==> src/rtl/huff_pkg.sv <==
// Shared types and defaults for the Huffman accelerator frequency stages.
package huff_pkg;

  localparam int unsigned SymWDefault = 6;
  localparam int unsigned CntWDefault = 8;

  // Count width shared with the bit tallier output.
  typedef logic [CntWDefault-1:0] count_t;

  typedef enum logic [1:0] {
    StAccum,
    StDump,
    StClear
  } state_e;

endpackage

==> src/rtl/huff_freq_table.sv <==
// Register table of per-symbol saturating counters.
// It has one increment port, one asynchronous read port and a clear-all input.
module huff_freq_table
  import huff_pkg::*;
#(
  parameter int unsigned SYM_W = SymWDefault,
  parameter int unsigned CNT_W = CntWDefault
) (
  input  logic             clk_i,
  input  logic             rst_i,
  input  logic             clr_i,
  input  logic             inc_en_i,
  input  logic [SYM_W-1:0] inc_sym_i,
  output logic             inc_full_o,
  input  logic [SYM_W-1:0] rd_sym_i,
  output logic [CNT_W-1:0] rd_cnt_o
);

  localparam int unsigned Depth = 2 ** SYM_W;
  localparam logic [CNT_W-1:0] CntMax = '1;

  logic [CNT_W-1:0] cnt_q [Depth];

  assign inc_full_o = (cnt_q[inc_sym_i] == CntMax);
  assign rd_cnt_o   = cnt_q[rd_sym_i];

  // A saturated entry holds its value; the caller raises the sticky flag.
  always_ff @(posedge clk_i) begin
    if (rst_i || clr_i) begin
      for (int i = 0; i < Depth; i++) begin
        cnt_q[i] <= '0;
      end
    end else if (inc_en_i && !inc_full_o) begin
      cnt_q[inc_sym_i] <= cnt_q[inc_sym_i] + 1'b1;
    end
  end

endmodule

==> src/rtl/huff_freq_accum.sv <==
// Symbol frequency histogram: accumulate a block, dump (symbol, count) pairs, clear.
// Optional FREQ_SKIP_ZERO_EN: skip zero-count entries and stop the dump at the highest symbol seen.
module huff_freq_accum
  import huff_pkg::*;
#(
  parameter int unsigned SYM_W = SymWDefault,
  parameter int unsigned CNT_W = CntWDefault
) (
  input  logic             clk_i,
  input  logic             rst_i,
  input  logic             in_valid_i,
  output logic             in_ready_o,
  input  logic [SYM_W-1:0] in_sym_i,
  input  logic             in_last_i,
  output logic             out_valid_o,
  input  logic             out_ready_i,
  output logic [SYM_W-1:0] out_sym_o,
  output logic [CNT_W-1:0] out_cnt_o,
  output logic             out_last_o,
  output logic             sat_flag_o
);

  state_e           state_q, state_d;
  logic [SYM_W-1:0] idx_q, idx_d;
  logic [SYM_W-1:0] hi_sym_q, hi_sym_d;
  logic             sat_q, sat_d;

  logic             in_fire, out_fire;
  logic             last_idx;
  logic             inc_full;
  logic [CNT_W-1:0] rd_cnt;

  huff_freq_table #(
    .SYM_W(SYM_W),
    .CNT_W(CNT_W)
  ) u_table (
    .clk_i     (clk_i),
    .rst_i     (rst_i),
    .clr_i     (state_q == StClear),
    .inc_en_i  (in_fire),
    .inc_sym_i (in_sym_i),
    .inc_full_o(inc_full),
    .rd_sym_i  (idx_q),
    .rd_cnt_o  (rd_cnt)
  );

  assign in_fire  = in_valid_i && in_ready_o;
  assign out_fire = out_valid_o && out_ready_i;

`ifdef FREQ_SKIP_ZERO_EN
  assign last_idx = (idx_q == hi_sym_q);
`else
  localparam logic [SYM_W-1:0] SymMax = '1;
  assign last_idx = (idx_q == SymMax);
`endif

  // State register
  always_ff @(posedge clk_i) begin
    if (rst_i) begin
      state_q <= StAccum;
    end else begin
      state_q <= state_d;
    end
  end

  // Next-state logic
  always_comb begin
    state_d = state_q;
    unique case (state_q)
      StAccum: if (in_fire && in_last_i) state_d = StDump;
      StDump: begin
        if (out_fire && out_last_o) begin
          state_d = StClear;
        end
`ifdef FREQ_SKIP_ZERO_EN
        // hi_sym always holds a non-zero count; this only guards against a stuck dump.
        if (!out_valid_o && last_idx) begin
          state_d = StClear;
        end
`endif
      end
      StClear: state_d = StAccum;
      default: state_d = StAccum;
    endcase
  end

  // Outputs
  always_comb begin
    in_ready_o  = (state_q == StAccum);
`ifdef FREQ_SKIP_ZERO_EN
    out_valid_o = (state_q == StDump) && (rd_cnt != '0);
`else
    out_valid_o = (state_q == StDump);
`endif
    out_sym_o   = idx_q;
    out_cnt_o   = (state_q == StDump) ? rd_cnt : '0;
    out_last_o  = out_valid_o && last_idx;
    sat_flag_o  = sat_q;
  end

  // Dump index, highest symbol seen and sticky saturation flag
  always_comb begin
    idx_d    = idx_q;
    hi_sym_d = hi_sym_q;
    sat_d    = sat_q;
    unique case (state_q)
      StAccum: begin
        if (in_fire) begin
          if (in_sym_i > hi_sym_q) hi_sym_d = in_sym_i;
          if (inc_full) sat_d = 1'b1;
        end
      end
      StDump: begin
        if (out_fire && !out_last_o) idx_d = idx_q + 1'b1;
`ifdef FREQ_SKIP_ZERO_EN
        if (!out_valid_o && !last_idx) idx_d = idx_q + 1'b1;
`endif
      end
      StClear: begin
        idx_d    = '0;
        hi_sym_d = '0;
        sat_d    = 1'b0;
      end
      default: begin
        idx_d    = '0;
        hi_sym_d = '0;
        sat_d    = 1'b0;
      end
    endcase
  end

  always_ff @(posedge clk_i) begin
    if (rst_i) begin
      idx_q    <= '0;
      hi_sym_q <= '0;
      sat_q    <= 1'b0;
    end else begin
      idx_q    <= idx_d;
      hi_sym_q <= hi_sym_d;
      sat_q    <= sat_d;
    end
  end

endmodule

==> config.mk <==
export PLATFORM = ihp-sg13g2
export DESIGN_NAME = huff_freq_accum
export DESIGN_NICKNAME = d
export VERILOG_FILES = /design/src/rtl/huff_pkg.sv /design/src/rtl/huff_freq_table.sv /design/src/rtl/huff_freq_accum.sv
export SDC_FILE = /design/constraint.sdc
export NUM_CORES = 1
export LEC_CHECK = 0
export ABC_CLOCK_PERIOD_IN_PS = 5500
export BUFFER_PORTS_ARGS = -buffer_cell sg13g2_buf_2
export CORE_MARGIN = 35
export CORE_UTILIZATION = 65
export DETAILED_ROUTE_END_ITERATION = 8
export PLACE_DENSITY = 0.84
export SLEW_MARGIN = 20
export SYNTH_ARGS = -nofsm -noshare
export SYNTH_HDL_FRONTEND = slang
export SYNTH_HIERARCHICAL = 1
export SYNTH_SLANG_ARGS = --single-unit
==> constraint.sdc <==
create_clock -name clk_i -period 5.5 [get_ports clk_i]
set_input_delay 1.1 -clock clk_i [delete_from_list [all_inputs] [get_ports clk_i]]
set_output_delay 1.1 -clock clk_i [all_outputs]
set_load 0.02 [all_outputs]
==> ihp-sg13g2_excerpts/config.mk <==
# Some lines of ihp-sg13g2/config.mk
# The design's config.mk overrides what is set with ?=.
export DONT_USE_CELLS += \
sg13g2_lgcp_1 \
sg13g2_sighold \
sg13g2_slgcp_1 \
sg13g2_dfrbp_2
export CORE_MARGIN ?= 17.5
export PLACE_DENSITY ?= 0.65
export MIN_ROUTING_LAYER    ?= Metal2
export MAX_ROUTING_LAYER    ?= Metal5
==> ihp-sg13g2_excerpts/tech.lef <==
# Some lines of ihp-sg13g2/lef/sg13g2_tech.lef
LAYER Metal1
  TYPE ROUTING ;
  DIRECTION HORIZONTAL ;
  PITCH 0.42 ;
  WIDTH 0.16 ;
END Metal1
LAYER Metal2
  TYPE ROUTING ;
  DIRECTION VERTICAL ;
  PITCH 0.48 ;
  WIDTH 0.20 ;
END Metal2
LAYER Metal3
  TYPE ROUTING ;
  DIRECTION HORIZONTAL ;
  PITCH 0.42 ;
  WIDTH 0.20 ;
END Metal3
LAYER Metal4
  TYPE ROUTING ;
  DIRECTION VERTICAL ;
  PITCH 0.48 ;
  WIDTH 0.20 ;
END Metal4
LAYER Metal5
  TYPE ROUTING ;
  DIRECTION HORIZONTAL ;
  PITCH 0.42 ;
  WIDTH 0.20 ;
END Metal5
# Some lines of ihp-sg13g2/lef/sg13g2_stdcell.lef
SITE CoreSite
  CLASS CORE ;
  SIZE 0.48 BY 3.78 ;
END CoreSite
==> ihp-sg13g2_excerpts/setRC.tcl <==
# Some lines of ihp-sg13g2/setRC.tcl
# Resistance in kohm and capacitance in pF, per um of wire. Final timing uses extracted values instead.
set_layer_rc -layer Metal2 -resistance 2.53519E-03 -capacitance 1.69121E-04
set_layer_rc -layer Metal3 -resistance 1.54329E-03 -capacitance 1.82832E-04
set_layer_rc -layer Metal4 -resistance 6.31424E-04 -capacitance 1.66454E-04
set_layer_rc -layer Metal5 -resistance 6.84051E-04 -capacitance 8.57431E-05
set_wire_rc -signal -resistance 2.07259E-03 -capacitance 1.73072E-04
set_wire_rc -clock -resistance 2.48603E-03 -capacitance 1.44812E-04
==> ihp-sg13g2_excerpts/cells.lib <==
/* An excerpt, not the whole library; the values are those that the flow read. Cells: for some kinds
   of gate, the type with the most instances after synthesis of the first run. It also covers part
   of the worst setup path after layout of the first run. Delay tables are given for some arcs of
   that path, cut to the rows and columns near its slews and loads. Where several tables fit an
   arc's edges, the slowest sets its delay; tables that set no delay on this path are left out. The
   other tables are samples, cut to their first index points. Everything else is left out. */
/* ihp-sg13g2/lib/sg13g2_stdcell_typ_1p20V_25C.lib */
library (sg13g2_stdcell_typ_1p20V_25C) {
  delay_model : table_lookup;
  capacitive_load_unit (1,pf);
  leakage_power_unit : "1pW";
  time_unit : "1ns";
  voltage_unit : "1V";
  input_threshold_pct_fall : 50;
  input_threshold_pct_rise : 50;
  nom_temperature : 25;
  nom_voltage : 1.2;
  output_threshold_pct_fall : 50;
  output_threshold_pct_rise : 50;
  slew_lower_threshold_pct_fall : 20;
  slew_lower_threshold_pct_rise : 20;
  slew_upper_threshold_pct_fall : 80;
  slew_upper_threshold_pct_rise : 80;
  operating_conditions (sg13g2_stdcell_typ_1p20V_25C) {
    process : 1;
    temperature : 25;
    voltage : 1.2;
  }
  power_lut_template (POWER_7x7ds1) {
    variable_1 : input_transition_time;
    variable_2 : total_output_net_capacitance;
  }
  lu_table_template (TIMING_DELAY_7x7ds1) {
    variable_1 : input_net_transition;
    variable_2 : total_output_net_capacitance;
  }
  power_lut_template (passive_POWER_7x1ds1) {
    variable_1 : input_transition_time;
  }
  cell (sg13g2_a22oi_1) {
    area : 10.8486;
    pin (Y) {
      direction : "output";
      function : "!((A1*A2)+(B1*B2))";
      timing () {
        related_pin : "A2";
        timing_sense : negative_unate;
        timing_type : combinational;
        when : "(A1 * B1)";
        cell_rise (TIMING_DELAY_7x7ds1) {
          index_1 ("0.0186, 0.0966");
          index_2 ("0.001, 0.0234, 0.039");
          values ( \
            "0.0613914, 0.19217, 0.281642", \
            "0.0914372, 0.225951, 0.315976" \
          );
        }
      }
    }
    pin (A1) {
      direction : "input";
      capacitance : 0.00310361;
    }
    pin (A2) {
      direction : "input";
      capacitance : 0.00309569;
    }
    pin (B1) {
      direction : "input";
      capacitance : 0.00303787;
    }
    pin (B2) {
      direction : "input";
      capacitance : 0.00301539;
    }
  }
  cell (sg13g2_and2_1) {
    area : 9.072;
    cell_leakage_power : 137.61;
    pin (X) {
      direction : "output";
      function : "(A*B)";
    }
    pin (A) {
      direction : "input";
      capacitance : 0.00254256;
    }
    pin (B) {
      direction : "input";
      capacitance : 0.00253612;
    }
  }
  cell (sg13g2_buf_1) {
    area : 7.2576;
    cell_leakage_power : 110.317;
    pin (X) {
      direction : "output";
      function : "A";
      timing () {
        related_pin : "A";
        timing_sense : positive_unate;
        timing_type : combinational;
        cell_rise (TIMING_DELAY_7x7ds1) {
          index_1 ("0.0186, 0.0966, 0.174, 0.3294");
          index_2 ("0.039, 0.0648");
          values ( \
            "0.158891, 0.230819", \
            "0.192875, 0.26469", \
            "0.214343, 0.286279", \
            "0.246186, 0.317797" \
          );
        }
      }
    }
    pin (A) {
      direction : "input";
      capacitance : 0.00226339;
    }
  }
  cell (sg13g2_dfrbpq_1) {
    area : 48.9888;
    cell_leakage_power : 510.516;
    pin (Q) {
      direction : "output";
      function : "IQ";
    }
    pin (CLK) {
      direction : "input";
      capacitance : 0.00276968;
      internal_power () {
        rise_power (passive_POWER_7x1ds1) {
          index_1 ("0.0186, 0.0966");
          values ( \
            "0.0110468, 0.0106605" \
          );
        }
      }
    }
    pin (D) {
      direction : "input";
      capacitance : 0.00141962;
    }
    pin (RESET_B) {
      direction : "input";
      capacitance : 0.00508666;
    }
    ff (IQ,IQN) {
      clear : "RESET_B'";
      clocked_on : "CLK";
      next_state : "D";
    }
  }
  cell (sg13g2_mux2_1) {
    area : 18.144;
    cell_leakage_power : 246.339;
    pin (X) {
      direction : "output";
      function : "(!S*A0)+(S*A1)";
      timing () {
        related_pin : "A0";
        timing_sense : positive_unate;
        timing_type : combinational;
        cell_rise (TIMING_DELAY_7x7ds1) {
          index_1 ("0.0966, 0.174");
          index_2 ("0.001, 0.0234, 0.039");
          values ( \
            "0.112718, 0.182556, 0.226343", \
            "0.136505, 0.207222, 0.25115" \
          );
        }
      }
      internal_power () {
        related_pin : "S";
        rise_power (POWER_7x7ds1) {
          index_1 ("0.0186, 0.0966");
          index_2 ("0.001, 0.0234, 0.039");
          values ( \
            "0.00907677, 0.00945737, 0.00948487", \
            "0.00898543, 0.00934673, 0.00940513" \
          );
        }
      }
    }
    pin (A0) {
      direction : "input";
      capacitance : 0.00278055;
    }
    pin (A1) {
      direction : "input";
      capacitance : 0.00288461;
    }
    pin (S) {
      direction : "input";
      capacitance : 0.00505031;
    }
  }
  cell (sg13g2_nand4_1) {
    area : 10.8864;
    pin (Y) {
      direction : "output";
      function : "!(A*B*C*D)";
      timing () {
        related_pin : "B";
        timing_sense : negative_unate;
        timing_type : combinational;
        cell_fall (TIMING_DELAY_7x7ds1) {
          index_1 ("0.0966, 0.174, 0.3294");
          index_2 ("0.0234, 0.039");
          values ( \
            "0.281225, 0.404159", \
            "0.311595, 0.435433", \
            "0.366828, 0.495835" \
          );
        }
      }
    }
    pin (A) {
      direction : "input";
      capacitance : 0.00287103;
    }
    pin (B) {
      direction : "input";
      capacitance : 0.00301034;
    }
    pin (C) {
      direction : "input";
      capacitance : 0.00302907;
    }
    pin (D) {
      direction : "input";
      capacitance : 0.00299934;
    }
  }
  cell (sg13g2_nor4_2) {
    area : 21.7728;
    pin (Y) {
      direction : "output";
      function : "!(A+B+C+D)";
      timing () {
        related_pin : "C";
        timing_sense : negative_unate;
        timing_type : combinational;
        cell_fall (TIMING_DELAY_7x7ds1) {
          index_1 ("0.3294, 0.6408");
          index_2 ("0.001, 0.0468, 0.078");
          values ( \
            "0.0937531, 0.218597, 0.27262", \
            "0.120818, 0.298236, 0.372583" \
          );
        }
      }
    }
    pin (A) {
      direction : "input";
      capacitance : 0.00575888;
    }
    pin (B) {
      direction : "input";
      capacitance : 0.00571716;
    }
    pin (C) {
      direction : "input";
      capacitance : 0.00567206;
    }
    pin (D) {
      direction : "input";
      capacitance : 0.00553397;
    }
  }
  cell (sg13g2_xnor2_1) {
    area : 14.5152;
    pin (Y) {
      direction : "output";
      function : "!(A^B)";
      timing () {
        related_pin : "B";
        timing_sense : non_unate;
        timing_type : combinational;
        cell_rise (TIMING_DELAY_7x7ds1) {
          index_1 ("0.174, 0.3294, 0.6408, 1.263");
          index_2 ("0.0648, 0.108, 0.18");
          values ( \
            "0.490536, 0.739384, 1.15429", \
            "0.56315, 0.812356, 1.22616", \
            "0.697577, 0.959387, 1.37655", \
            "0.903255, 1.20989, 1.66133" \
          );
        }
      }
    }
    pin (A) {
      direction : "input";
      capacitance : 0.00562179;
    }
    pin (B) {
      direction : "input";
      capacitance : 0.00508831;
    }
  }
}
Word-level counts from Yosys, hierarchy flattened --
Memories as Yosys holds them, arrays and structs flattened. A register that Yosys moved wholly into a read port is not among the register bits. Index checks and enable logic that the tools add are counted.
Word-level totals: bits of input ports 11, register bits 9, memories 1, output and inout port bits 18, memory bits (writable) 512, word-level logic and storage cells 51
Operators by class: reductions and logical operators 15, add/sub/neg operators 2, equal/unequal tests 9, multiplexer cells 19, bitwise gates (word level) 2
Memories:
- u_table.cnt_q | depth 64, width 8, read ports 2, clocked after memory_dff 1, wr ports 64, line huff_freq_table.sv:22 | logic [CNT_W-1:0] cnt_q [Depth];
Operators with widths (number):
- $mux W6 | 4
- $mux W8 | 2
- $pmux W6 S2 | 1
- $ne A2 B1 Y1 const B | 5
- $add A8 B1 Y8 const B | 1
- $eq A8 B8 Y1 const B | 1
- $mux W1 | 8
- $reduce_or A8 Y1 | 1
- $logic_and A1 B1 Y1 | 7
- $add A6 B1 Y6 const B | 1
- $eq A6 B6 Y1 const B | 1
- $mux W2 | 2
- $pmux W2 S2 | 1
- $reduce_and A2 Y1 | 2
- $reduce_and A3 Y1 | 1
- $eq A2 B1 Y1 const B | 1
- $eq A2 B2 Y1 const B | 1
- $logic_not A1 Y1 | 2
- $logic_not A2 Y1 | 1
- $not A1 Y1 | 2
- $pmux W1 S2 | 1
- $logic_or A1 B1 Y1 | 1

Logic depth before layout (Yosys ltp) --
Gate-level depths: netlist of the first run. An unclocked memory read counts as a cell.
depth in word-level cells 9, gate-level depth with buffers 18, depth with buffers taken out 10

By module --
Netlist of the first run, hierarchy kept.
By module, submodules not included:
- huff_freq_table | cells each 2772, times used 1, area an instance 58819.2 µm², sequential area each 25082.3 µm²
- huff_freq_accum | cells each 63, times used 1, area an instance 990.7 µm², sequential area each 440.9 µm²

Worst setup path after synthesis of the first run --
No wires, ideal clock.
kind flip-flop to output port, from register, netlist name out_sym_o[0], to output port out_cnt_o[0], path slack 2.469 ns, required time 4.400 ns, cell stages (with the launch flop) 8, data arrival time 1.931 ns, buffers on the path 3, path through dfrbpq_1 > buf_1 > buf_1 > buf_1 > mux4_1 > mux4_1 > mux4_1 > and2_1
RTL lines:
- end, declared | line huff_freq_accum.sv:18 | output logic [CNT_W-1:0] out_cnt_o,

Use of the excerpt's cells after synthesis of the first run --
Cells by type:
- mux2_1 | number 620, area 11249.3 µm²
- and2_1 | number 543, area 4926.1 µm²
- dfrbpq_1 | number 521, area 25523.2 µm²
- buf_1 | number 156, area 1132.2 µm²
- a22oi_1 | number 97, area 1052.3 µm²
- nand4_1 | number 5, area 54.4 µm²
- xnor2_1 | number 3, area 43.5 µm²
- nor4_2 | number 2, area 43.5 µm²
- other types (32) | number 888, area 15785.3 µm²
- all cells | number 2835, area 59809.8 µm²

Slew, load and delay along the final worst setup path of the first run --
Loads are pin plus wire capacitance. Wire resistance can move a delay away from a plain table lookup.
Launch: kind input port to flip-flop, input arrival 1.1000 ns
Arc by arc:
- buf_2 | timing arc A -> X, edges rise -> rise, wire delay to the input 0.0002 ns, input slew 0.0003 ns, load 0.0433 pF, cell delay 0.1110 ns
- buf_1 | timing arc A -> X, edges rise -> rise, wire delay to the input 0.0017 ns, input slew 0.0965 ns, load 0.0403 pF, cell delay 0.1960 ns
- buf_1 | timing arc A -> X, edges rise -> rise, wire delay to the input 0.0007 ns, input slew 0.1694 ns, load 0.0604 pF, cell delay 0.2711 ns
- buf_1 | timing arc A -> X, edges rise -> rise, wire delay to the input 0.0029 ns, input slew 0.2502 ns, load 0.0597 pF, cell delay 0.2863 ns
- mux2_1 | timing arc S -> X, edges rise -> rise, wire delay to the input 0.0003 ns, input slew 0.2476 ns, load 0.0145 pF, cell delay 0.1965 ns
- a221oi_1 | timing arc B1 -> Y, edges rise -> fall, wire delay to the input 0.0003 ns, input slew 0.0745 ns, load 0.0054 pF, cell delay 0.0885 ns
- a221oi_1 | timing arc B2 -> Y, edges fall -> rise, wire delay to the input 0.0001 ns, input slew 0.1616 ns, load 0.0254 pF, cell delay 0.3772 ns
- nor4_2 | timing arc C -> Y, edges rise -> fall, wire delay to the input 0.0008 ns, input slew 0.3708 ns, load 0.0104 pF, cell delay 0.1243 ns
- a22oi_1 | timing arc A2 -> Y, edges fall -> rise, wire delay to the input 0.0001 ns, input slew 0.0878 ns, load 0.0331 pF, cell delay 0.2776 ns
- nand4_1 | timing arc B -> Y, edges rise -> fall, wire delay to the input 0.0010 ns, input slew 0.3066 ns, load 0.0344 pF, cell delay 0.4484 ns
- xnor2_1 | timing arc B -> Y, edges fall -> rise, wire delay to the input 0.0003 ns, input slew 0.4111 ns, load 0.0802 pF, cell delay 0.6873 ns
- buf_2 | timing arc A -> X, edges rise -> rise, wire delay to the input 0.0012 ns, input slew 0.6939 ns, load 0.0807 pF, cell delay 0.3384 ns
- buf_1 | timing arc A -> X, edges rise -> rise, wire delay to the input 0.0023 ns, input slew 0.1739 ns, load 0.0408 pF, cell delay 0.2187 ns
- mux2_1 | timing arc A0 -> X, edges rise -> rise, wire delay to the input 0.0007 ns, input slew 0.1717 ns, load 0.0056 pF, cell delay 0.1503 ns
At the end point: data arrival time 4.8846 ns, required time 5.7198 ns, path slack 0.8352 ns

==> run_results.csv, run 1 <==
group,metric,value,unit
logic_synthesis,yosysTopAreaCellShare,0.427,
worst_setup_path,cp.required,5.72,ns
sta,drv_slew,0,
placement,dp_cells,3458,
global_routing,grt_first_pass_wirelength,211000,um
finish,antenna_cells,0,
global_routing,grt_max_degree,17,
worst_setup_path,cp_data_arrival_time,4.88,ns
sta,finalHoldViolCount,0,
drt,drc,0,
status,violations,"fanout limit",
logic_synthesis,synth_cell_types,40,
logic_synthesis,synth_warnings,4,
clocking,clock-root-buffer,"buf_16",
floorplanning,initial_core_util,0.661,
floorplanning,placementRows,79,
status,status,"complete, but fails checks",
logic_synthesis,synth_cells,2835,
worst_setup_path,path_max_fanout,8,
finish,syn_to_final_growth,11.5,%
hold_path,hold_class,"register to register",
floorplanning,fp.dieH,373,um
placement,place_ws,0.774,ns
placement,place.gp.congestion,0.560,
clocking,h-tree-depth,4,
global_routing,antenna_found_initial,0,
finish,nets,3554,
logic_synthesis,ys_ff_latch,521,
sta,period_share,0.848,
floorplanning,die_area,139000,um^2
worst_setup_path,cp-start-kind,"input pin",
clocking,clk_pin_slew,0.02,ns
sta,clock_skew,0.0119,ns
logic_synthesis,synth_area_leaders,"dfrbpq_1, mux2_1, mux4_1",
logic_synthesis,syn_area,59800,um^2
logic_synthesis,synthTopCellsByCount,"mux2_1, and2_1, dfrbpq_1, mux4_1, buf_1",
clocking,clockBufferDepth,3,
drt,drtIter0Drc,2685,
finish,drive_gt1_frac,0.0453,
clocking,numClockSinks,521,
floorplanning,nWellTaps,0,
clocking,post_cts_resized,0,
worst_setup_path,critPathCaptureType,"register",
logic_synthesis,yosysSeqAreaShare,0.427,
power_and_ir_drop,max-vdd-ir-drop,3.99,mV
logic_synthesis,synth.most_common_cell,"mux2_1",
placement,hpwl,109000,um
power_and_ir_drop,p_leak,1.97,uW
run,cap_viol_max_count,0,
sta,rsz0062_at_grt,"false",
floorplanning,core_area,90400,um^2
global_routing,grt_pass1_vias,25400,
logic_synthesis,postSynthAreaPerCell,21.1,um^2
floorplanning,chipWidth,373,um
drt,first_pass_iters,5,
placement,port_buffers,28,
power_and_ir_drop,powerDensity,142,nW/um^2
placement,placed_area,62200,um^2
sta,worst_slew_pin_slew,0.711,ns
drt,vias_per_cell,7.34,
power_and_ir_drop,finalPower,9440,uW
sta,post-route-min-period,4.66,ns
clocking,clk_latency,0.34,ns
sta,clock.fmax,214,MHz
clocking,cts_inserted_buffers,83,
sta,slew_headroom,0.716,
worst_setup_path,critPathKind,"input pin to register",
finish,finalNonFillerCells,3557,
sta,setup_violations,0,
sta,fin_ws,0.835,ns
drt,drt-total-wl,146000,um
global_routing,overflow,0,
drt,ant_nets,0,
clocking,hold_buffers,0,
clocking,cts_tree,"done",
drt,wl_per_cell,41.2,um
floorplanning,io_pins,29,
clocking,postCtsSetupBuffers,0,
logic_synthesis,synth_ff_type,"dfrbpq_1",
logic_synthesis,synth_top_area_cell,"dfrbpq_1",
global_routing,grt_util_all_layers,0.134,
sta,fanout_violations,1,
sta,fin_tns_setup,0,ns
finish,final_area,66700,um^2
drt,vias,26100,
[sequential cells by signal, indices dropped and copies added, names as in the netlist]
register	cells
out_sym_o	6
u_table/cnt_q	512
state_q	2
sat_flag_o	1
[cell families (layout without fill, tap and decap cells)]
kind of cell,Yosys count,after routing,synth area share
multiplexers,813,813,0.311
AND/OR/NAND/NOR,798,798,0.122
flip-flops,521,521,0.427
buffers and inverters,363,566,0.0808
AO/OA/AOI/OAI,333,333,0.0579
XOR/XNOR,5,5,0.00121
other,2,521,0.000243
[through the flow]
step,hold WS [ns],util
after CTS,0.323,0.737
after detailed placement,0.315,0.688
after global placement,0.289,0.688
after global routing,0.342,0.737
after floorplan,0.336,-
final,0.318,0.737
[where the power goes]
group          internal [uW]  switching [uW]  total (uW)
Sequential              5140            5.69        5150
Combinational            161             307         468
Clock                   2580            1240        3830
[layer usage]
| layer | vias up | GRT usage | routed length [um] |
|---|---|---|---|
| Metal1 | 11700 | - | - |
| Metal2 | 12200 | 0.309 | 63300 |
| Metal3 | 2011 | 0.211 | 63900 |
| Metal4 | 140 | 0.0228 | 17700 |
| Metal5 | - | 0.00262 | 1580 |
[final cells by class]
type	instances	area (um^2)
clock inverter	1	5.44
inverter	14	96.2
fill	3596	23800
sequential	521	25500
timing repair buffer	453	3380
clock buffer	98	4450
multi-input combinational	1949	29400
tie	521	3780
[critical path: stages]
cell and delay (ns):
buf_2 0.11, buf_1 0.20, buf_1 0.27, buf_1 0.29
mux2_1 0.20, a221oi_1 0.09, a221oi_1 0.38, nor4_2 0.12
a22oi_1 0.28, nand4_1 0.45, xnor2_1 0.69, buf_2 0.34
buf_1 0.22, mux2_1 0.15
[placed cells by master, fill, tap and decap left out, drive strengths merged]
cell | Yosys | layout
o21ai | 139 | 139
a21oi | 44 | 44
nand2 | 45 | 45
or4 | 3 | 3
mux2 | 620 | 620
nand3 | 21 | 21
nand3b | 10 | 10
a21o | 10 | 10
or3 | 2 | 2
nor4 | 2 | 2
a22oi | 97 | 97
nor2b | 19 | 19
mux4 | 193 | 193
nor2 | 33 | 33
xnor2 | 3 | 3
inv | 14 | 15
buf | 349 | 551
tiehi | 2 | 521
nand4 | 5 | 5
a221oi | 43 | 43
and3 | 10 | 10
xor2 | 2 | 2
dfrbpq | 521 | 521
nor3 | 69 | 69
nand2b | 25 | 25
and2 | 543 | 543
and4 | 7 | 7
or2 | 4 | 4
[worst paths after layout]
kind | startpoint | endpoint | slack [ns] | cells past startpoint
max reg2reg | u_table/cnt_q[63][0]$_SDFFCE_PN0P_ | u_table/cnt_q[61][6]$_SDFFCE_PN0P_ | 2.19 | 11
min reg2reg | sat_flag_o$_SDFFE_PP0P_ | sat_flag_o$_SDFFE_PP0P_ | 0.32 | 2
max | in_sym_i[0] | u_table/cnt_q[61][6]$_SDFFCE_PN0P_ | 0.84 | 14
min | sat_flag_o$_SDFFE_PP0P_ | sat_flag_o$_SDFFE_PP0P_ | 0.32 | 2
(Power assumes the default switching activity.)
==> run 2, diff against run 1 <==
--- a/config.mk
+++ b/config.mk
@@ -5,12 +5,13 @@
 export SDC_FILE = /design/constraint.sdc
 export NUM_CORES = 1
 export LEC_CHECK = 0
-export ABC_CLOCK_PERIOD_IN_PS = 5500
+export ABC_AREA = 1
+export ABC_CLOCK_PERIOD_IN_PS = 3750
 export BUFFER_PORTS_ARGS = -buffer_cell sg13g2_buf_2
 export CORE_MARGIN = 35
-export CORE_UTILIZATION = 65
+export CORE_UTILIZATION = 58
 export DETAILED_ROUTE_END_ITERATION = 8
-export PLACE_DENSITY = 0.84
+export PLACE_DENSITY = 0.79
 export SLEW_MARGIN = 20
 export SYNTH_ARGS = -nofsm -noshare
 export SYNTH_HDL_FRONTEND = slang
==> constraint.sdc (replaced) <==
create_clock -name clk_i -period 3.75 [get_ports clk_i]
set_input_delay 0.75 -clock clk_i [delete_from_list [all_inputs] [get_ports clk_i]]
set_output_delay 0.75 -clock clk_i [all_outputs]
set_load 0.02 [all_outputs]
==> run 2 against run 1 <==
  * The run still ends with fanout limit unresolved
  * Sequential share of layout area is 2.6 points lower
  * Cell area up 7.3%
  * Cell count up 50%
  * Non-clock buffer count grew 263
  * Combinational power up 1%
  * Synthesized cell count increased by 59%
  * Count of clock-buffer cells in the layout is the same
  * First-iteration DRC count grew 47%
  * Highest routed layer unchanged
==> run_results.csv, run 2 <==
group,metric,value,unit
power_and_ir_drop,powerDensity,191,nW/um^2
drt,wl_per_cell,34.5,um
placement,dp_cells,5221,
drt,drtIter0Drc,3943,
global_routing,overflow,0,
sta,finalHoldViolCount,0,
floorplanning,fp.dieH,408,um
logic_synthesis,synth_top_area_cell,"dfrbpq_1",
floorplanning,placementRows,88,
finish,final_area,71500,um^2
worst_setup_path,r2r-end,"u_table/cnt_q[42][6]$_SDFFCE_PN0P_",
logic_synthesis,synthTopCellsByCount,"nand3_1, nand2_2, dfrbpq_1, nand2_1, a21oi_1",
finish,regMostFlops,"u_table/cnt_q",
power_and_ir_drop,sw_frac_of_total,0.164,
run,cap_viol_max_count,0,
drt,vias_per_cell,6.91,
logic_synthesis,synth_warnings,4,
logic_synthesis,synth_cell_types,34,
power_and_ir_drop,clockPowerShare,0.413,
logic_synthesis,synth_area_leaders,"dfrbpq_1, nand3_1, nand2_2",
global_routing,grt_util_all_layers,0.139,
power_and_ir_drop,power.switching,2240,uW
drt,wl_metal3,81600,um
worst_setup_path,cp-start-kind,"input pin",
finish,drive_gt1_frac,0.162,
finish,final_cell_mix,"nand3_1, nand2_2, buf_1",
floorplanning,initial_core_util,0.589,
drt,drt-total-wl,183000,um
logic_synthesis,syn_area,66100,um^2
worst_setup_path,cp_data_arrival_time,3.86,ns
drt,metal4_length,22900,um
power_and_ir_drop,p_int,11400,uW
logic_synthesis,synth.most_common_cell,"nand3_1",
logic_synthesis,synth_ff_type,"dfrbpq_1",
clocking,cts_inserted_buffers,83,
status,violations,"fanout limit",
logic_synthesis,postSynthAreaPerCell,14.7,um^2
global_routing,grt_pass1_vias,34500,
power_and_ir_drop,seqPwrFrac,0.552,
finish,syn_to_final_growth,8.23,%
floorplanning,nWellTaps,0,
worst_setup_path,reg2reg_from,"u_table/cnt_q[24][1]$_SDFFCE_PN0P_",
placement,hpwl,139000,um
hold_path,whs_path_depth,2,
placement,placed_area,67100,um^2
sta,slew_headroom,0.642,
sta,rsz0062_at_grt,"false",
clocking,hold_buffers,0,
global_routing,antenna_found_initial,0,
sta,timing.hold.ws,0.294,ns
hold_path,hold_class,"register to register",
clocking,cts_tree,"done",
clocking,clockBufferDepth,3,
global_routing,grt_max_degree,17,
floorplanning,chipWidth,408,um
logic_synthesis,yosysTopAreaCellShare,0.386,
global_routing,grt_first_pass_wirelength,267000,um
drt,routed.top_layer,"Metal5",
power_and_ir_drop,p_leak,2.98,uW
drt,wl_metal2,75800,um
finish,n_fill_cell,5777,
floorplanning,die_area,166000,um^2
sta,fanout_violations,1,
logic_synthesis,ys_ff_latch,521,
sta,setup_violations,0,
sta,worst_slew_pin_slew,0.899,ns
finish,finalNonFillerCells,5320,
finish,nets,5317,
worst_setup_path,critPathCaptureType,"register",
power_and_ir_drop,max-vdd-ir-drop,7.97,mV
clocking,postCtsSetupBuffers,0,
drt,drc,0,
sta,drv_slew,0,
clocking,clk_pin_slew,0.02,ns
worst_setup_path,critPathKind,"input pin to register",
finish,largest_reg_flops,512,
worst_setup_path,path_max_fanout,8,
floorplanning,core_area,112000,um^2
drt,first_pass_iters,5,
sta,clock_skew,0.0112,ns
power_and_ir_drop,finalPower,13700,uW
logic_synthesis,synth_cells,4494,
finish,final_common_cell,"nand3_1",
placement,port_buffers,28,
logic_synthesis,yosysSeqAreaShare,0.386,
clocking,clk_latency,0.35,ns
drt,ant_nets,0,
drt,vias,36700,
clocking,h-tree-depth,4,
sta,clock.fmax,275,MHz
worst_setup_path,setup.worst_path.end,"u_table/cnt_q[50][3]$_SDFFCE_PN0P_",
power_and_ir_drop,pwr-share-comb,0.035,
worst_setup_path,startpoint,"in_sym_i[2]",
worst_setup_path,r2r_slack,1.07,ns
worst_setup_path,r2r_cells,18,
sta,period_share,0.970,
worst_setup_path,cp.required,3.97,ns
placement,place.gp.congestion,0.558,
clocking,clock-root-buffer,"buf_16",
status,status,"complete, but fails checks",
finish,antenna_cells,0,
clocking,post_cts_resized,0,
clocking,numClockSinks,521,
sta,post-route-min-period,3.64,ns
floorplanning,io_pins,29,
-- run 2: cell types whose count changed in the layout (fill, tap and decap cells not counted), moves of 66 or more --
cell and delta:
a21oi_1 +197, a22oi_1 +66, and2_1 -490, buf_1 +147, buf_2 +67, inv_1 +185
mux2_1 -592, mux4_1 -193, nand2_1 +371, nand2_2 +556, nand3_1 +1170, nand4_1 +67
nor2_1 +78
-- run 2: stage by stage --
stage               worst slack [ns]  TNS (ns)   util
detailed placement           -0.0595     -1.68  0.598
CTS                            0.276         0  0.637
global placement             -0.0174   -0.0756  0.598
floorplan                       1.15         0      -
finish                         0.111         0  0.637
global route                  0.0767         0  0.637
-- run 2: worst max-delay path: stages --
cell     delay [ns]
buf_2          0.12
buf_1          0.15
nor3_2         0.34
buf_2          0.26
buf_1          0.22
nand2_2        0.08
nand2_1        0.05
nor2_1         0.04
nand2_1        0.07
nand2_1        0.07
nand2_2        0.07
nor2_2         0.04
nand2_2        0.04
nand3_1        0.18
nor3_2         0.18
nand4_1        0.18
buf_4          0.18
nand2_2        0.15
nor2_2         0.18
buf_2          0.18
buf_2          0.18
nand3_1        0.08
nand2_2        0.06
-- run 2: how the worst min path moves through the flow --
| stage | from | end | slack [ns] |
|---|---|---|---|
| 2_1_floorplan | state_q[1]$_SDFFE_PP0P_ | out_sym_o[5]$_SDFFE_PP0P_ | 0.27 |
| 3_3_place_gp | u_table/cnt_q[5][3]$_SDFFCE_PN0P_ | u_table/cnt_q[5][3]$_SDFFCE_PN0P_ | 0.29 |
| 3_5_place_dp | u_table/cnt_q[14][2]$_SDFFCE_PN0P_ | u_table/cnt_q[14][2]$_SDFFCE_PN0P_ | 0.29 |
| 4_1_cts | u_table/cnt_q[14][2]$_SDFFCE_PN0P_ | u_table/cnt_q[14][2]$_SDFFCE_PN0P_ | 0.29 |
| 5_1_grt | u_table/cnt_q[13][3]$_SDFFCE_PN0P_ | u_table/cnt_q[13][3]$_SDFFCE_PN0P_ | 0.30 |
| 6_report | u_table/cnt_q[20][4]$_SDFFCE_PN0P_ | u_table/cnt_q[20][4]$_SDFFCE_PN0P_ | 0.29 |
-- run 2: per-layer routing --
layer	vias up	track usage
Metal2	16700	0.314
Metal3	2948	0.229
Metal5	-	0.00461
Metal1	16800	-
Metal4	249	0.0184
-- run 2: kinds of logic after synthesis --
group / count (synthesis) / share of synthesized area
compound gates: 626 / 0.0922
xor+xnor: 4 / 0.000879
buf+inv: 710 / 0.150
flops: 521 / 0.386
mux: 28 / 0.00769
other cells: 2 / 0.000220
simple gates: 2603 / 0.362
-- run 2: final cells by class --
class                      count  area (um^2)  area share
inverter                     202         1150      0.0161
clock buffer                  98         4450      0.0622
sequential                   521        25500       0.357
timing repair buffer         716         6000      0.0838
multi-input combinational   3261        30600       0.428
tie                          521         3780      0.0529
clock inverter                 1         5.44   0.0000761
-- run 2: power by group through the flow --
stage               registers (uW)  clock network (uW)  logic [uW]
global route                  7540                5820         506
floorplan                     7600                   0         360
detailed placement            7600                   0         441
finish                        7540                5650         474
CTS                           7540                5610         444
global placement              7600                   0         438
==> run 3, diff against run 2 <==
--- a/config.mk
+++ b/config.mk
@@ -8,6 +8,7 @@
 export ABC_AREA = 1
 export ABC_CLOCK_PERIOD_IN_PS = 3750
 export BUFFER_PORTS_ARGS = -buffer_cell sg13g2_buf_2
+export CORE_ASPECT_RATIO = 2
 export CORE_MARGIN = 35
 export CORE_UTILIZATION = 58
 export DETAILED_ROUTE_END_ITERATION = 8
==> run 3 against run 2 <==
  * The run still ends with fanout limit unresolved
  * Highest routed layer unchanged
  * Cell count up 1.8%
  * Largest cell class unchanged
  * Count of clock-buffer cells in the layout unchanged
  * Sequential cell count unchanged
  * Fmax up 2.2%
  * Combinational power up 3%
  * Sequential power about the same
  * Clock skew up 0.00062 ns
  * Via count up 4.3%
==> run_results.csv, run 3 (synthesis results as in run 2) <==
group,metric,value,unit
worst_setup_path,critPathMaxStageDelay,0.33,ns
floorplanning,io_pins,29,
power_and_ir_drop,max-vdd-ir-drop,4.70,mV
finish,final_core_util,0.649,
clocking,cts_inserted_buffers,83,
worst_setup_path,path_max_fanout,8,
finish,regMostFlops,"u_table/cnt_q",
status,status,"complete, but fails checks",
sta,timing.hold.ws,0.294,ns
worst_setup_path,cpMaxStageDelayCell,"nand4_1",
worst_setup_path,cp_top_family,"simple AND/OR/NAND/NOR gates",
finish,antenna_cells,0,
global_routing,overflow,0,
clocking,h-tree-depth,4,
placement,hpwl,154000,um
floorplanning,core_area,113000,um^2
clocking,clk_latency,0.34,ns
finish,largest_reg_flops,512,
clocking,hold_buffers,0,
floorplanning,fp.dieH,547,um
finish,nets,5411,
finish,finalNonFillerCells,5414,
sta,drv_slew,0,
drt,wl_metal2,85500,um
sta,clock_skew,0.0118,ns
floorplanning,die_area,169000,um^2
drt,drc,0,
global_routing,antenna_found_initial,0,
global_routing,grt_pass1_vias,34000,
global_routing,grt_max_degree,17,
finish,final_common_cell,"nand3_1",
worst_setup_path,crit_buf_inv,7,
sta,period_share,0.949,
clocking,postCtsSetupBuffers,0,
worst_setup_path,cp.required,3.96,ns
floorplanning,initial_core_util,0.586,
worst_setup_path,r2r_slack,1.16,ns
clocking,clock-root-buffer,"buf_16",
sta,slew_headroom,0.680,
worst_setup_path,critPathKind,"input pin to register",
worst_setup_path,cp-start-kind,"input pin",
worst_setup_path,cpMostUsedCell,"buf_1",
drt,vias,38300,
clocking,cts_tree,"done",
floorplanning,nWellTaps,0,
drt,metal4_length,41200,um
finish,final_cell_mix,"nand3_1, nand2_2, buf_1",
sta,rsz0062_at_grt,"false",
sta,worst_slew_pin_slew,0.803,ns
drt,vias_per_cell,7.08,
status,violations,"fanout limit",
drt,wl_per_cell,36.0,um
worst_setup_path,critPathCaptureType,"register",
placement,dp_cells,5315,
drt,ant_nets,0,
hold_path,hold_class,"register to register",
sta,setup_violations,0,
floorplanning,placementRows,125,
drt,drtIter0Drc,4619,
drt,first_pass_iters,5,
drt,drt-total-wl,195000,um
floorplanning,chipWidth,309,um
sta,finalHoldViolCount,0,
global_routing,grt_first_pass_wirelength,278000,um
power_and_ir_drop,finalPower,13700,uW
sta,fanout_violations,1,
worst_setup_path,cp_data_arrival_time,3.77,ns
placement,place.gp.congestion,0.590,
worst_setup_path,path_cells,"buf_2, buf_1, nor3_2, buf_8, buf_1, a22oi_1, and2_1, a21oi_1, a21oi_1, nand4_1, nand4_1, buf_2, nand2_2, nor2_2, buf_4, buf_1, nand3_1, nand2_2",
power_and_ir_drop,powerDensity,187,nW/um^2
clocking,post_cts_resized,0,
placement,port_buffers,28,
finish,syn_to_final_growth,10.8,%
sta,post-route-min-period,3.56,ns
clocking,clk_pin_slew,0.02,ns
sta,clock.fmax,281,MHz
run,cap_viol_max_count,0,
drt,wl_metal3,67400,um
power_and_ir_drop,p_leak,2.91,uW
clocking,numClockSinks,521,
clocking,clockBufferDepth,3,
finish,drive_gt1_frac,0.176,
global_routing,grt_util_all_layers,0.147,
[run 3: changes by cell type in the layout (fill, tap and decap cells not counted)]
| cell | change |
|---|---|
| buf_1 | +4 |
| buf_2 | +17 |
| buf_4 | +25 |
| buf_8 | +48 |
[run 3: final cells by class]
type	instances	area, um^2
Sequential cell	521	25500
Fill cell	5821	39500
Multi-Input combinational cell	3261	30600
Tie cell	521	3780
Timing Repair Buffer	810	7670
Clock inverter	1	5.44
Clock buffer	98	4450
Inverter	202	1150
[run 3: worst paths after layout]
path / start / endpoint / depth (start not counted)
worst max-delay path: in_sym_i[0] / u_table/cnt_q[13][1]$_SDFFCE_PN0P_ / 18
worst min-delay path: u_table/cnt_q[5][3]$_SDFFCE_PN0P_ / u_table/cnt_q[5][3]$_SDFFCE_PN0P_ / 2
worst max register to register: u_table/cnt_q[0][6]$_SDFFCE_PN0P_ / u_table/cnt_q[13][1]$_SDFFCE_PN0P_ / 13
worst min register to register: u_table/cnt_q[5][3]$_SDFFCE_PN0P_ / u_table/cnt_q[5][3]$_SDFFCE_PN0P_ / 2
[run 3: worst min-delay path, delay by kind of cell, from the launching register on]
family	cells	cell delay (ns)
AND/OR/NAND/NOR	2	0.09
flip-flops	1	0.17
[run 3: metal layers]
metal,vias to the layer above,global-route usage,share of wire
Metal1,17000,-,-
Metal2,17500,0.364,0.44
Metal3,3666,0.180,0.35
Metal4,126,0.0647,0.21
Metal5,-,0.000204,0.0044
[run 3: power by group]
group / internal (uW) / switching, uW
clock network: 3790 / 1870
registers: 7540 / 4.13
logic: 104 / 382
total: 11400 / 2250
[run 3: stage by stage]
| step | instance area, um^2 | TNS [ns] | setup WS (ns) |
|---|---|---|---|
| floorplan | 69800 | 0 | 1.15 |
| global placement | 68700 | 0 | 0.00122 |
| detailed placement | 68700 | -0.0983 | -0.0341 |
| CTS | 73200 | 0 | 0.221 |
| global route | 73200 | 0 | 0.0172 |
| finish | 73200 | 0 | 0.191 |
